==> src/rtl/breath_key_ctrl.sv <==
// ============================================================================
// breath_key_ctrl : key debounce + 4-mode FSM driving dual breathing-LED enables
// Rev 1.0 | optional macro LONG_PRESS_EN: long hold forces mode OFF
// ============================================================================
`default_nettype none

module breath_key_ctrl #(
  parameter logic [19:0] DEBOUNCE_CNT_MAX = 20'd1_000_000,
  parameter logic [25:0] LONG_CNT_MAX     = 26'd50_000_000
) (
  input  logic       sys_clk,
  input  logic       sys_rst_n,
  input  logic       key,
  output logic [1:0] mode,
  output logic [1:0] led_en,
  output logic       mode_chg
);

  typedef enum logic [1:0] {
    S_OFF  = 2'b00,
    S_SLOW = 2'b01,
    S_FAST = 2'b10,
    S_BOTH = 2'b11
  } state_t;

  if (DEBOUNCE_CNT_MAX < 20'd1) begin : g_bad_debounce
    $error("DEBOUNCE_CNT_MAX must be at least 1");
  end
  if (LONG_CNT_MAX < 26'd2) begin : g_bad_long
    $error("LONG_CNT_MAX must be at least 2");
  end

  logic        key_sync1_q;
  logic        key_sync2_q;
  logic        key_stable_q;
  logic        key_stable_d;
  logic        key_stable_dly_q;
  logic [19:0] db_cnt_q;
  logic [19:0] db_cnt_d;
  state_t      state_q;
  state_t      state_d;
  logic [1:0]  led_en_q;
  logic [1:0]  led_en_d;
  logic        mode_chg_q;
  logic        mode_chg_d;
  logic        press;
  logic        long_hit;

  always_comb begin
    key_stable_d = key_stable_q;
    db_cnt_d     = '0;
    if (key_sync2_q != key_stable_q) begin
      if (db_cnt_q == DEBOUNCE_CNT_MAX - 20'd1) begin
        key_stable_d = key_sync2_q;
      end else begin
        db_cnt_d = db_cnt_q + 20'd1;
      end
    end
  end

  assign press = key_stable_dly_q & ~key_stable_q;

`ifdef LONG_PRESS_EN
  logic [25:0] long_cnt_q;
  logic [25:0] long_cnt_d;

  // Counter saturates at LONG_CNT_MAX so a continued hold fires only once.
  always_comb begin
    long_cnt_d = long_cnt_q;
    long_hit   = 1'b0;
    if (key_stable_q) begin
      long_cnt_d = '0;
    end else if (long_cnt_q < LONG_CNT_MAX) begin
      long_cnt_d = long_cnt_q + 26'd1;
      long_hit   = (long_cnt_q == LONG_CNT_MAX - 26'd1);
    end
  end

  always_ff @(posedge sys_clk or negedge sys_rst_n) begin
    if (!sys_rst_n) begin
      long_cnt_q <= '0;
    end else begin
      long_cnt_q <= long_cnt_d;
    end
  end
`else
  assign long_hit = 1'b0;
`endif

  always_comb begin
    state_d    = state_q;
    mode_chg_d = 1'b0;
    if (long_hit) begin
      state_d    = S_OFF;
      mode_chg_d = (state_q != S_OFF);
    end else if (press) begin
      mode_chg_d = 1'b1;
      case (state_q)
        S_OFF:   state_d = S_SLOW;
        S_SLOW:  state_d = S_FAST;
        S_FAST:  state_d = S_BOTH;
        default: state_d = S_OFF;
      endcase
    end
    case (state_d)
      S_SLOW:  led_en_d = 2'b10;
      S_FAST:  led_en_d = 2'b01;
      S_BOTH:  led_en_d = 2'b11;
      default: led_en_d = 2'b00;
    endcase
  end

  always_ff @(posedge sys_clk or negedge sys_rst_n) begin
    if (!sys_rst_n) begin
      key_sync1_q      <= 1'b1;
      key_sync2_q      <= 1'b1;
      key_stable_q     <= 1'b1;
      key_stable_dly_q <= 1'b1;
      db_cnt_q         <= '0;
      state_q          <= S_OFF;
      led_en_q         <= 2'b00;
      mode_chg_q       <= 1'b0;
    end else begin
      key_sync1_q      <= key;
      key_sync2_q      <= key_sync1_q;
      key_stable_q     <= key_stable_d;
      key_stable_dly_q <= key_stable_q;
      db_cnt_q         <= db_cnt_d;
      state_q          <= state_d;
      led_en_q         <= led_en_d;
      mode_chg_q       <= mode_chg_d;
    end
  end

  assign mode     = state_q;
  assign led_en   = led_en_q;
  assign mode_chg = mode_chg_q;

endmodule

`default_nettype wire

==> config.mk <==
export PLATFORM = asap7
export DESIGN_NAME = breath_key_ctrl
export DESIGN_NICKNAME = d
export VERILOG_FILES = /design/src/rtl/breath_key_ctrl.sv
export SDC_FILE = /design/constraint.sdc
export NUM_CORES = 1
export LEC_CHECK = 0
export ABC_AREA = 1
export CAP_MARGIN = 20
export CORE_ASPECT_RATIO = 1.75
export CORE_UTILIZATION = 60
export CORNER = TC
export CTS_CLUSTER_DIAMETER = 40
export CTS_CLUSTER_SIZE = 28
export DETAILED_ROUTE_END_ITERATION = 10
export DONT_BUFFER_PORTS = 1
export HOLD_SLACK_MARGIN = 15.0
export PLACE_DENSITY = 0.78
export REMOVE_ABC_BUFFERS = 1
export SLEW_MARGIN = 20
export SYNTH_ARGS = -nofsm -noshare
export SYNTH_HDL_FRONTEND = slang
export SYNTH_SLANG_ARGS = --single-unit
==> constraint.sdc <==
# times in ps, capacitances in fF
create_clock -name sys_clk -period 280 [get_ports sys_clk]
set_input_delay 28 -clock sys_clk [delete_from_list [all_inputs] [get_ports sys_clk]]
set_output_delay 28 -clock sys_clk [all_outputs]
set_load 2 [all_outputs]
## After elaboration in Yosys (flattened, before gate mapping)

Index checks and enable logic that the tools add are counted.

| operators by class | value |
|---|---|
| add/sub/neg operators | 1 |
| multiply operators | 0 |
| divide/modulo/power cells | 0 |
| magnitude comparators | 0 |
| equality and inequality tests | 7 |
| shift operators | 0 |
| multiplexer cells | 6 |
| bitwise gates (word level) | 2 |
| reduce and logical (&&, ||, !) cells | 2 |

Operator list:

| kind | count |
|---|---|
| $mux 20 | 2 |
| $add 20x1->20 const B | 1 |
| $eq 20x20->1 const B | 1 |
| $pmux 2 s3 | 2 |
| $eq 2x2->1 const B | 3 |
| $eq 2x1->1 const B | 2 |
| $logic_not 2->1 | 1 |
| $mux 2 | 1 |
| $reduce_and 2->1 | 1 |
| $and 1x1->1 | 1 |
| $mux 1 | 1 |
| $ne 1x1->1 | 1 |
| $not 1->1 | 1 |

| word-level totals | value |
|---|---|
| bits in registers | 29 |
| bits in latches | 0 |
| bits in writable memories | 0 |
| memory bits (read-only) | 0 |
| input port bits | 3 |
| logic and storage cells | 26 |
| memories kept | 0 |

## Logic depth before layout (Yosys ltp)

Gate-level depths: netlist of the first run.

| logic depth | value |
|---|---|
| depth in word-level cells | 5 |
| depth in mapped cells | 8 |

## Least setup slack after synthesis of the first run

Ideal clock, no wire load.

| timing | value |
|---|---|
| path kind | reg-to-reg |
| start point | register db_cnt_q[13] |
| end point | register db_cnt_q[14] |
| data arrival time | 213.1 ps |
| data required time | 254.7 ps |
| slack | 41.6 ps |
| stages on the path, launching flop included | 8 |
| period minus slack after synthesis | 238.4 ps |
| cells stage by stage | DFFASRHQNx1 > NAND2x1 > NOR2x1 > NAND2x1 > NOR2x1 > AOI21x1 > INVx2 > AOI21x1 |

| on the way | value |
|---|---|
| longest elaborated chain between the ends | 3 |
| elaborated cells on any way between the ends | 4 |
| those cells by class | 1 x add/sub; 1 x eq/ne; 2 x mux |

RTL lines:

| item | RTL line | RTL |
|---|---|---|
| from (decl) | 38 | `logic [19:0] db_cnt_q;` |
| from (signal assigned) | 128 | `db_cnt_q <= db_cnt_d;` |
| $add 20x1->20 / $eq 20x20->1 (equally long branches) | 56, 53 |  |
| $mux 20 * | 53 | `if (db_cnt_q == DEBOUNCE_CNT_MAX - 20'd1) begin` |
| $mux 20 * | 52 | `if (key_sync2_q != key_stable_q) begin` |
| via db_cnt_d[14] | 39 | `logic [19:0] db_cnt_d;` |

Mark *: on every way through the listed nets, which the timed path passes. The rest lies on a longest branch.
A chain may end at the register's enable or synchronous reset.

## Worst setup path in the final report of the first run

| timing | value |
|---|---|
| start point | register db_cnt_q[0] |
| end point | register db_cnt_q[18] |

The elaborated chain is that of the path after synthesis.

==> summary.md, run 1 <==
| Metric | Value |
|---|---|
| Status | `finished clean` |
| Vias/cell | `5.039` |
| Clock buffer depth | `2` |
| Slew @ Worst Pin | `100.1 ps` |
| DRC violations left | `0` |
| Netlist area before placement | `21.70 µm²` |
| Area grow syn2layout | `19.76%` |
| Total grt overflow | `0` |
| Vias in the first global route | `~1.3k` |
| Sum Neg Setup Slack | `0 ps` |
| PwrDens | `5347 nW/µm²` |
| R2R setup slack | `19 ps` |
| Ant diodes | `0` |
| Worst-Skew Late Latency | `51 ps` |
| Crit path kind | `reg2reg` |
| Arr. time, crit path | `296 ps` |
| Post-DP HPWL | `254.7 µm` |
| Final count of hold timing violations | `0` |
| Tightest Hold Check Type | `in2reg` |
| Row cnt | `29` |
| I/O pin count | `8` |
| Worst path cell trace | `NOR2x2 -> NAND2x2 -> NOR2x2 -> NAND2x2 -> INVx3 -> NAND2x1 -> NAND2x1 -> NOR2x2` |
| CTS root buf | `BUFx2` |
| Final worst-path cycle share | `between 90% and 100%` |
| Largest stage delay on the critical path | `approximately 80 ps` |
| Crit path capture type | `flip-flop` |
| CTS Buf Count | `3` |
| Tmin final | `260.7 ps` |
| Max-slew headroom | `slightly below 70%` |
| Share of layout cells above drive strength 1 | `between 20% and 30%` |
| Clock sinks | `27` |
| Sequential area share after synthesis | `around 47%` |
| Die Y | `9.954 µm` |
| GPL Wtd Cong | `0.5002` |
| RSZ-0062 raised after global routing | `false` |
| Critical path's most frequent cell | `NOR2x2` |
| Synth top area cells | `DFFASRHQNx1, NAND2x1, NOR2x1` |
| Static Leak | `between 15 and 20 nW` |
| Die extent in x | `6.545 µm` |
| Synth area leader | `DFFASRHQNx1` |
| Synth warn | `1` |
| Filler instances | `about 190` |
| Synth cell types | `22` |
| Reg clk slew, reported paths | `45 ps` |
| CP startpoint kind | `flip-flop` |
| WP buf/inv | `1` |
| Slowest cell on the critical path | `DFFASRHQNx1` |
| First-pass GRT wire length | `approximately 560 µm` |
| Pin count of the biggest net entering global routing | `24` |
| Final hold slack | `20.05 ps` |
| GR Util All Layers | `6.787%` |
| Cells after Synth | `~150` |
| WL/cell | `between 1 and 1.5 µm` |
| F_max | `3836 MHz` |
| Area of the multi-input gates | `10.00 µm²` |
| Final ANT Viol Nets | `0` |
| Core footprint | `35.09 µm²` |
| Top delay family on crit path | `simple AND/OR/NAND/NOR gates` |
| Worst-path maximum fanout | `6` |
| First-pass DRT Iterations | `2` |
| H-Tree Depth | `1` |
| Max_cap viols | `0` |
| Syn Area/Cell | `0.1409 µm²` |
| Die ar. | `65.15 µm²` |
| Initial Util | `approximately three fifths` |
| CTS tree | `done` |
| Req. time, crit path | `about 320 ps` |
| Worst vdd ir | `2.086 mV` |
| # setup viols final | `0` |
| Synthesized flop and latch total | `27` |
| Post-synth top area share | `47.18%` |
| Total power | `0.1389 mW` |
| Via Count | `1285` |
| Final Slew Violations | `0` |
| Commonest cells after routing, fill and taps aside | `DFFASRHQNx1, TIEHIx1, INVx1, NOR2x1, NAND2x1` |
| Register area | `10.24 µm²` |
| Iter 0 DRT Violations | `40` |
| Post-Route WL | `approximately 330 µm` |
| Port bufs | `0` |
| Layout Skew | `5.967 ps` |
| Nets | `201` |
worst reg2reg max path, delay by kind of cell, from the launching register on:
| kind | cells | stage delay, ps |
|---|---|---|
| buffers and inverters | 1 | 13 |
| DFF | 1 | 80 |
| and+or+nand+nor | 7 | 154 |
flip-flops by register name, indices dropped and copies added, names as in the netlist:
register / cells
key_sync1_q: 1
key_sync2_q: 1
key_stable_dly_q: 1
mode_chg: 1
db_cnt_q: 20
led_en: 1
key_stable_q: 1
mode: 1
kinds of logic (layout without fill, tap and decap cells):
kind of cell	Yosys count	count (layout)	share of synthesized area, %
buf+inv	29	46	6.519
simple gates	76	76	34.07
flops	27	27	47.18
xor+xnor	5	5	3.763
other cells	1	27	0.2016
compound gates	16	16	8.266
synth_stat cells:
cell / instances
NAND3x1: 2
DFFASRHQNx1: 27
XOR2x2: 3
AND4x1: 1
INVx1: 23
XNOR2x2: 1
XOR2x1: 1
OAI21x1: 5
NOR2x1: 22
AOI21x1: 8
AO21x1: 2
OR3x1: 3
NAND2x1: 22
TIEHIx1: 1
INVx2: 2
AND2x2: 5
INVx3: 1
NAND2x2: 4
AND3x1: 11
OA21x2: 1
NOR2x2: 6
BUFx2: 3
stage by stage:
step                      util [%]  cells  instance area, µm²  setup WS [ps]
after global placement       70.75    241               24.83          28.17
after CTS                    74.03    255               25.98          18.55
final                        74.03    255               25.98          19.28
after detailed placement     70.75    241               24.83          25.56
after global routing         74.03    255               25.98          10.24
after floorplan                  -    177               22.61          41.14
metal layers:
layer | vias up | GRT usage [%] | wire, µm
M3 | 34 | 17.43 | 205
M4 | 13 | 1.116 | 15
M7 | - | 0 | 0
M1 | 522 | - | -
M2 | 716 | 11.55 | 103
M6 | 0 | 0 | 0
M5 | 0 | 1.798 | 7
power breakdown:
part / total [mW] / internal [mW] / switching [mW]
Combinational: 0.0129 / 0.00398 / 0.00894
Clock: 0.0588 / 0.0261 / 0.0327
Sequential: 0.0672 / 0.0657 / 0.00151
Total: 0.139 / 0.0958 / 0.0432
timing repair:
item / in CTS / in global routing
endpoints found under the hold margin: 28 / 0
setup buffers: 0 / 0
hold buffers: 10 / 0
resized for setup: 0 / 0
area by class of cell:
type / count / area share [%]
Clock buffer: 4 / 1.627
Inverter: 26 / 4.602
Multi-Input combinational cell: 97 / 38.50
Sequential cell: 27 / 39.39
Tap cell: 58 / 6.510
Tie cell: 27 / 4.545
Timing Repair Buffer: 16 / 4.826
path summary, 6_finish.rpt:
| path | startpoint | endpoint | cells past startpoint |
|---|---|---|---|
| max | db_cnt_q[0] | db_cnt_q[18] | 8 |
| min | key | key_sync1_q | 4 |
| max reg2reg | db_cnt_q[0] | db_cnt_q[18] | 8 |
| min reg2reg | key_sync1_q | key_sync2_q | 1 |
| max in group asynchronous | sys_rst_n | db_cnt_q[9] | 5 |
| min in group asynchronous | sys_rst_n | key_stable_dly_q | 5 |
(Power assumes the default switching activity.)
==> inputs of run 2 (changes only) <==
Settings changed: MAX_ROUTING_LAYER set to M5.
Clock period 280 ps to 260 ps, I/O delays scaled along.
==> summary.md, run 2 (same netlist as run 1, synthesis figures left out) <==
| Metric | Value |
|---|---|
| # setup viols final | `0 (unchanged)` |
| Core footprint | `35.09 µm² (unchanged)` |
| F_max | `4013 MHz (+4.6%)` |
| Share of layout cells above drive strength 1 | `24.14% (+2.3 points)` |
| PwrDens | `5762 nW/µm² (+7.8%)` |
| Commonest cells after routing, fill and taps aside | `DFFASRHQNx1, TIEHIx1, INVx1, NOR2x1, NAND2x1` |
| Status | `finished clean` |
| DR top layer | `M5` |
| Static Leak | `17.60 nW (+6.7%)` |
| GR Util All Layers | `9.228% (+2.4 points)` |
| Max-slew headroom | `69.36% (+0.64 points)` |
| Reg clk slew, reported paths | `47 ps (+2 ps)` |
| GPL Wtd Cong | `0.5520 (+10%)` |
| Max_cap viols | `0 (unchanged)` |
| Final Slew Violations | `0 (unchanged)` |
| Post-Route WL | `349 µm (+5.1%)` |
| Sum Neg Setup Slack | `0 ps (unchanged)` |
| Pin count of the biggest net entering global routing | `24 (unchanged)` |
| CP startpoint kind | `flip-flop` |
| Vias in the first global route | `1397 (+6.4%)` |
| Flip-flop count of the largest register after layout | `20 (unchanged)` |
| H-Tree Depth | `1 (unchanged)` |
| Crit path kind | `reg2reg` |
| Initial Util | `61.82% (unchanged)` |
| Iter 0 DRT Violations | `22 (-45%)` |
| Worst-path maximum fanout | `5 (-1)` |
| Req. time, crit path | `291 ps (-24 ps)` |
| First-pass GRT wire length | `588 µm (+5.2%)` |
| HP Start | `key` |
| Area grow syn2layout | `22.18%` |
| Final ANT Viol Nets | `0 (unchanged)` |
| Port bufs | `0 (unchanged)` |
| Finished Layout Cells | `261 (+2.4%)` |
| Crit path capture type | `flip-flop` |
| Die ar. | `65.15 µm² (unchanged)` |
| Post-DP HPWL | `266.6 µm (+4.7%)` |
| Clock buffer depth | `2 (unchanged)` |
| WL/cell | `1.337 µm (+2.7%)` |
| Clock sinks | `27 (unchanged)` |
| Worst vdd ir | `2.263 mV (+8.5%)` |
| Reg2reg path depth | `7 (-1)` |
| R2R setup slack | `11 ps (-8 ps)` |
| Arr. time, crit path | `280 ps (-16 ps)` |
| Tightest Hold Check Type | `in2reg` |
| M4 wire len | `15 µm (unchanged)` |
| Total power | `0.1527 mW (+9.9%)` |
| Nets | `207 (+3.0%)` |
| Filler instances | `182 (-5.7%)` |
| DRC violations left | `0 (unchanged)` |
| Die extent in x | `6.545 µm (unchanged)` |
| Total placed cells including tap cells | `243 (+0.83%)` |
| Final worst-path cycle share | `95.84% (+2.7 points)` |
| Routed M3 length | `222 µm (+8.3%)` |
| Pre-CTS setup slack | `13.07 ps (-12.48 ps)` |
| First-pass DRT Iterations | `4 (+2)` |
| CTS root buf | `BUFx2` |
| Total grt overflow | `0 (unchanged)` |
| Setup ws final | `10.82 ps (-8.460 ps)` |
| CTS Buf Count | `3 (unchanged)` |
| Worst-Skew Late Latency | `52 ps (about the same)` |
| Placed cell area | `25.00 µm² (+0.70%)` |
| Row cnt | `29 (unchanged)` |
| Ant diodes | `0 (unchanged)` |
| RSZ-0062 raised after global routing | `false` |
| Vias/cell | `5.046 (+0.13%)` |
| Tmin final | `249.2 ps (-11.54 ps)` |
| Fin area | `26.51 µm² (+2.0%)` |
| Die Y | `9.954 µm (unchanged)` |
| Final count of hold timing violations | `0 (unchanged)` |
| Top reg by flops | `db_cnt_q` |
| CTS tree | `done` |
| M2 WL | `103 µm (unchanged)` |
| Via Count | `1317 (+2.5%)` |
| Slew @ Worst Pin | `98.05 ps (-2.055 ps)` |
| End of the worst hold path | `key_sync1_q` |
| Layout Skew | `6.177 ps (+0.2094 ps)` |
| I/O pin count | `8 (unchanged)` |
| Worst r2r dst | `db_cnt_q[19]` |
| Hold Path Depth | `4 (unchanged)` |
| Reg2reg start | `db_cnt_q[6]` |
-- run 2: changes by cell type in the layout (fill, tap and decap cells not counted) --
cell   before  now
BUFx3       6   12
-- run 2: worst max-delay path by stage --
stage	startpoint	end	slack [ps]	depth (start not counted)
after detailed placement	db_cnt_q[0]	db_cnt_q[18]	13	8
final	db_cnt_q[6]	db_cnt_q[19]	11	7
after floorplan	db_cnt_q[13]	db_cnt_q[14]	21	7
after global placement	db_cnt_q[6]	db_cnt_q[19]	16	7
after CTS	db_cnt_q[2]	db_cnt_q[15]	6	7
after global routing	db_cnt_q[6]	db_cnt_q[19]	3	7
-- run 2: per-stage QoR --
step | util [%] | hold slack (ps)
after global placement | 71.25 | 1.522
after global routing | 75.53 | 15.61
after CTS | 74.53 | 16.40
after detailed placement | 71.25 | 1.538
after floorplan | - | -0.6676
final | 75.53 | 19.28
-- run 2: layout make-up --
class                      count  area [µm²]  area share (%)
sequential                    27       10.24           38.61
multi-input combinational     97       10.00           37.73
timing repair buffer          22       1.779           6.711
tap                           58       1.691           6.381
inverter                      26       1.196           4.510
tie                           27       1.181           4.455
clock buffer                   4      0.4228           1.595
-- run 2: worst max-delay path, cell delays in order, from the launching register on --
cell,delay (ps)
DFFASRHQNx1,84
NAND2x1,22
NOR2x1,16
NAND2x1,16
NOR2x1,21
AOI21x1,25
INVx2,26
AOI21x1,18
-- run 2: layer usage --
| metal | track usage [%] | vias to the layer above |
|---|---|---|
| M6 | - | 0 |
| M3 | 18.19 | 42 |
| M7 | - | - |
| M2 | 11.92 | 728 |
| M1 | - | 534 |
| M5 | 2.119 | 0 |
| M4 | 1.116 | 13 |
-- run 2: power by group --
part | total (mW) | switching [mW] | internal (mW)
Combinational | 0.0155 | 0.0102 | 0.00519
Clock | 0.0651 | 0.0370 | 0.0281
Sequential | 0.0722 | 0.00147 | 0.0707
-- run 2: repair_timing --
item	in CTS	in global routing
hold buffers	10	0
hold endpoints to repair	28	0
setup buffers	0	4
endpoints found under the setup margin	0	3
resized for setup	0	0
==> inputs of run 3 (changes only) <==
Settings changed: CORE_UTILIZATION 60 to 30, PLACE_DENSITY 0.78 to unset.
==> summary.md, run 3 (same netlist as run 1, synthesis figures left out) <==
| Metric | Value |
|---|---|
| Reg clk slew, reported paths | `30 ps (-16 ps)` |
| Worst vdd ir | `1.892 mV (-16%)` |
| Crit path capture type | `flip-flop` |
| Final Core Density | `38.28% (-37 points)` |
| Final count of hold timing violations | `0 (unchanged)` |
| Die extent in x | `8.428 µm (+29%)` |
| GR Util All Layers | `5.490% (-3.7 points)` |
| HP Start | `key` |
| Final worst-path cycle share | `95.05% (-0.79 points)` |
| Post-Route WL | `337 µm (-3.4%)` |
| Die Y | `13.25 µm (+33%)` |
| I/O pin count | `8 (unchanged)` |
| CTS Hold Bufs | `10 (unchanged)` |
| DRC violations left | `0 (unchanged)` |
| RSZ-0062 raised after global routing | `false` |
| Slew @ Worst Pin | `101.1 ps (+3.012 ps)` |
| Max-slew headroom | `68.42% (-0.94 points)` |
| PwrDens | `5493 nW/µm² (-4.7%)` |
| Final Slew Violations | `0 (unchanged)` |
| WL/cell | `1.191 µm (-11%)` |
| # setup viols final | `0 (unchanged)` |
| Slowest cell on the critical path | `DFFASRHQNx1` |
| Die ar. | `111.7 µm² (+71%)` |
| Setup ws final | `12.88 ps (+2.057 ps)` |
| Arr. time, crit path | `286 ps (+6 ps)` |
| Worst-path maximum fanout | `6 (+1)` |
| Top delay family on crit path | `simple AND/OR/NAND/NOR gates` |
| Req. time, crit path | `299 ps (+8 ps)` |
| Worst-Skew Late Latency | `56 ps (+4 ps)` |
| Top reg by flops | `db_cnt_q` |
| Port bufs | `0 (unchanged)` |
| Crit path kind | `reg2reg` |
| Clock sinks | `27 (unchanged)` |
| Reg2reg start | `db_cnt_q[0]` |
| CTS tree | `done` |
| Commonest cells after routing, fill and taps aside | `DFFASRHQNx1, TIEHIx1, INVx1, NOR2x1, NAND2x1` |
| Initial Util | `30.76% (-31 points)` |
| Iter 0 DRT Violations | `26 (+18%)` |
| H-Tree Depth | `1 (unchanged)` |
| Nets | `205 (-0.97%)` |
| Status | `finished clean` |
| Clock buffer depth | `2 (unchanged)` |
| Tmin final | `247.1 ps (-2.057 ps)` |
| Filler instances | `387 (+110%)` |
| Share of layout cells above drive strength 1 | `23.38% (-0.75 points)` |
| F_max | `4047 MHz (+0.83%)` |
| Post-DP HPWL | `272.8 µm (+2.3%)` |
| Total grt overflow | `0 (unchanged)` |
| CP startpoint kind | `flip-flop` |
| Post_cts resized | `0 (unchanged)` |
| Core footprint | `70.54 µm² (+100%)` |
| Sum Neg Setup Slack | `0 ps (unchanged)` |
| First-pass DRT Iterations | `2 (-2)` |
| Max_cap viols | `0 (unchanged)` |
| WP buf/inv | `1 (unchanged)` |
| Pre-CTS setup slack | `16.15 ps (+3.072 ps)` |
| CTS Buf Count | `3 (unchanged)` |
| Pin count of the biggest net entering global routing | `24 (unchanged)` |
| Worst Setup SP | `db_cnt_q[0]` |
| Area grow syn2layout | `24.46%` |
| Flip-flop count of the largest register after layout | `20 (unchanged)` |
| Tightest Hold Check Type | `in2reg` |
| Static Leak | `17.18 nW (-2.4%)` |
| Ant diodes | `0 (unchanged)` |
| Layout Skew | `3.972 ps (-2.205 ps)` |
| Setup repair bufs after CTS | `0 (unchanged)` |
| Final ANT Viol Nets | `0 (unchanged)` |
| Via Count | `1312 (-0.38%)` |
| CTS root buf | `BUFx4` |
| Critical path's most frequent cell | `NOR2x2` |
| Largest stage delay on the critical path | `75 ps (-8 ps)` |
| Vias in the first global route | `1354 (-3.1%)` |
| Vias/cell | `4.636 (-8.1%)` |
| First-pass GRT wire length | `592 µm (+0.68%)` |
| Row cnt | `41 (+41%)` |
| GPL Wtd Cong | `0.5139 (-6.9%)` |
| Worst path cell trace | `NOR2x2 -> NAND2x2 -> NOR2x2 -> NAND2x2 -> INVx3 -> NAND2x1 -> NAND2x1 -> NOR2x2` |
[run 3: cell count changes in the layout (fill, tap and decap cells not counted), sizes merged]
cell  delta
BUF      -3
INV      +1
[run 3: routing by layer]
layer  routed length [µm]  vias up  part of all wire, %  track usage [%]
M3                    207       33                   61            10.17
M2                    108      740                   32            7.627
M1                      -      530                    -                -
M7                      0        -                    0                -
M5                      6        0                  1.8            1.157
M4                     14        9                  4.2            1.072
M6                      0        0                    0                -
[run 3: final timing paths]
check                          endpoint  slack, ps  depth (start not counted)
max in group asynchronous   db_cnt_q[0]        187                          5
hold reg to reg             key_sync2_q         45                          1
min in group asynchronous   key_sync1_q         26                          5
setup / recovery           db_cnt_q[18]         13                          8
hold / removal              key_sync1_q         18                          4
setup reg to reg           db_cnt_q[18]         13                          8
[run 3: tightest hold or removal path, delay by kind of cell]
family	cells	cell delay [ps]
buffers and inverters	4	67
[run 3: layout make-up]
class,count,area [µm²],share of cell area [%]
Sequential cell,27,10.24,37.91
Multi-Input combinational cell,97,10.00,37.04
Tap cell,82,2.391,8.855
Timing Repair Buffer,20,1.604,5.940
Inverter,26,1.196,4.428
Tie cell,27,1.181,4.374
Clock buffer,3,0.3062,1.134
Clock inverter,1,0.08748,0.3240
[run 3: per-stage QoR]
stage	total power, mW	hold slack [ps]	std cells	instance area, µm²
after floorplan	0.08284	-0.6676	177	22.61
after global placement	0.08437	2.618	269	25.88
after detailed placement	0.08436	1.668	269	25.88
after CTS	0.1503	16.24	283	27.00
after global routing	0.1538	17.70	283	27.00
final	0.1483	17.51	283	27.00
[run 3: where the power goes]
group	leakage (nW)	total (mW)	internal, mW	switching, mW
registers	3.91	0.0726	0.0711	0.00156
logic	12.8	0.0143	0.00457	0.00970
clock network	0.460	0.0614	0.0230	0.0384
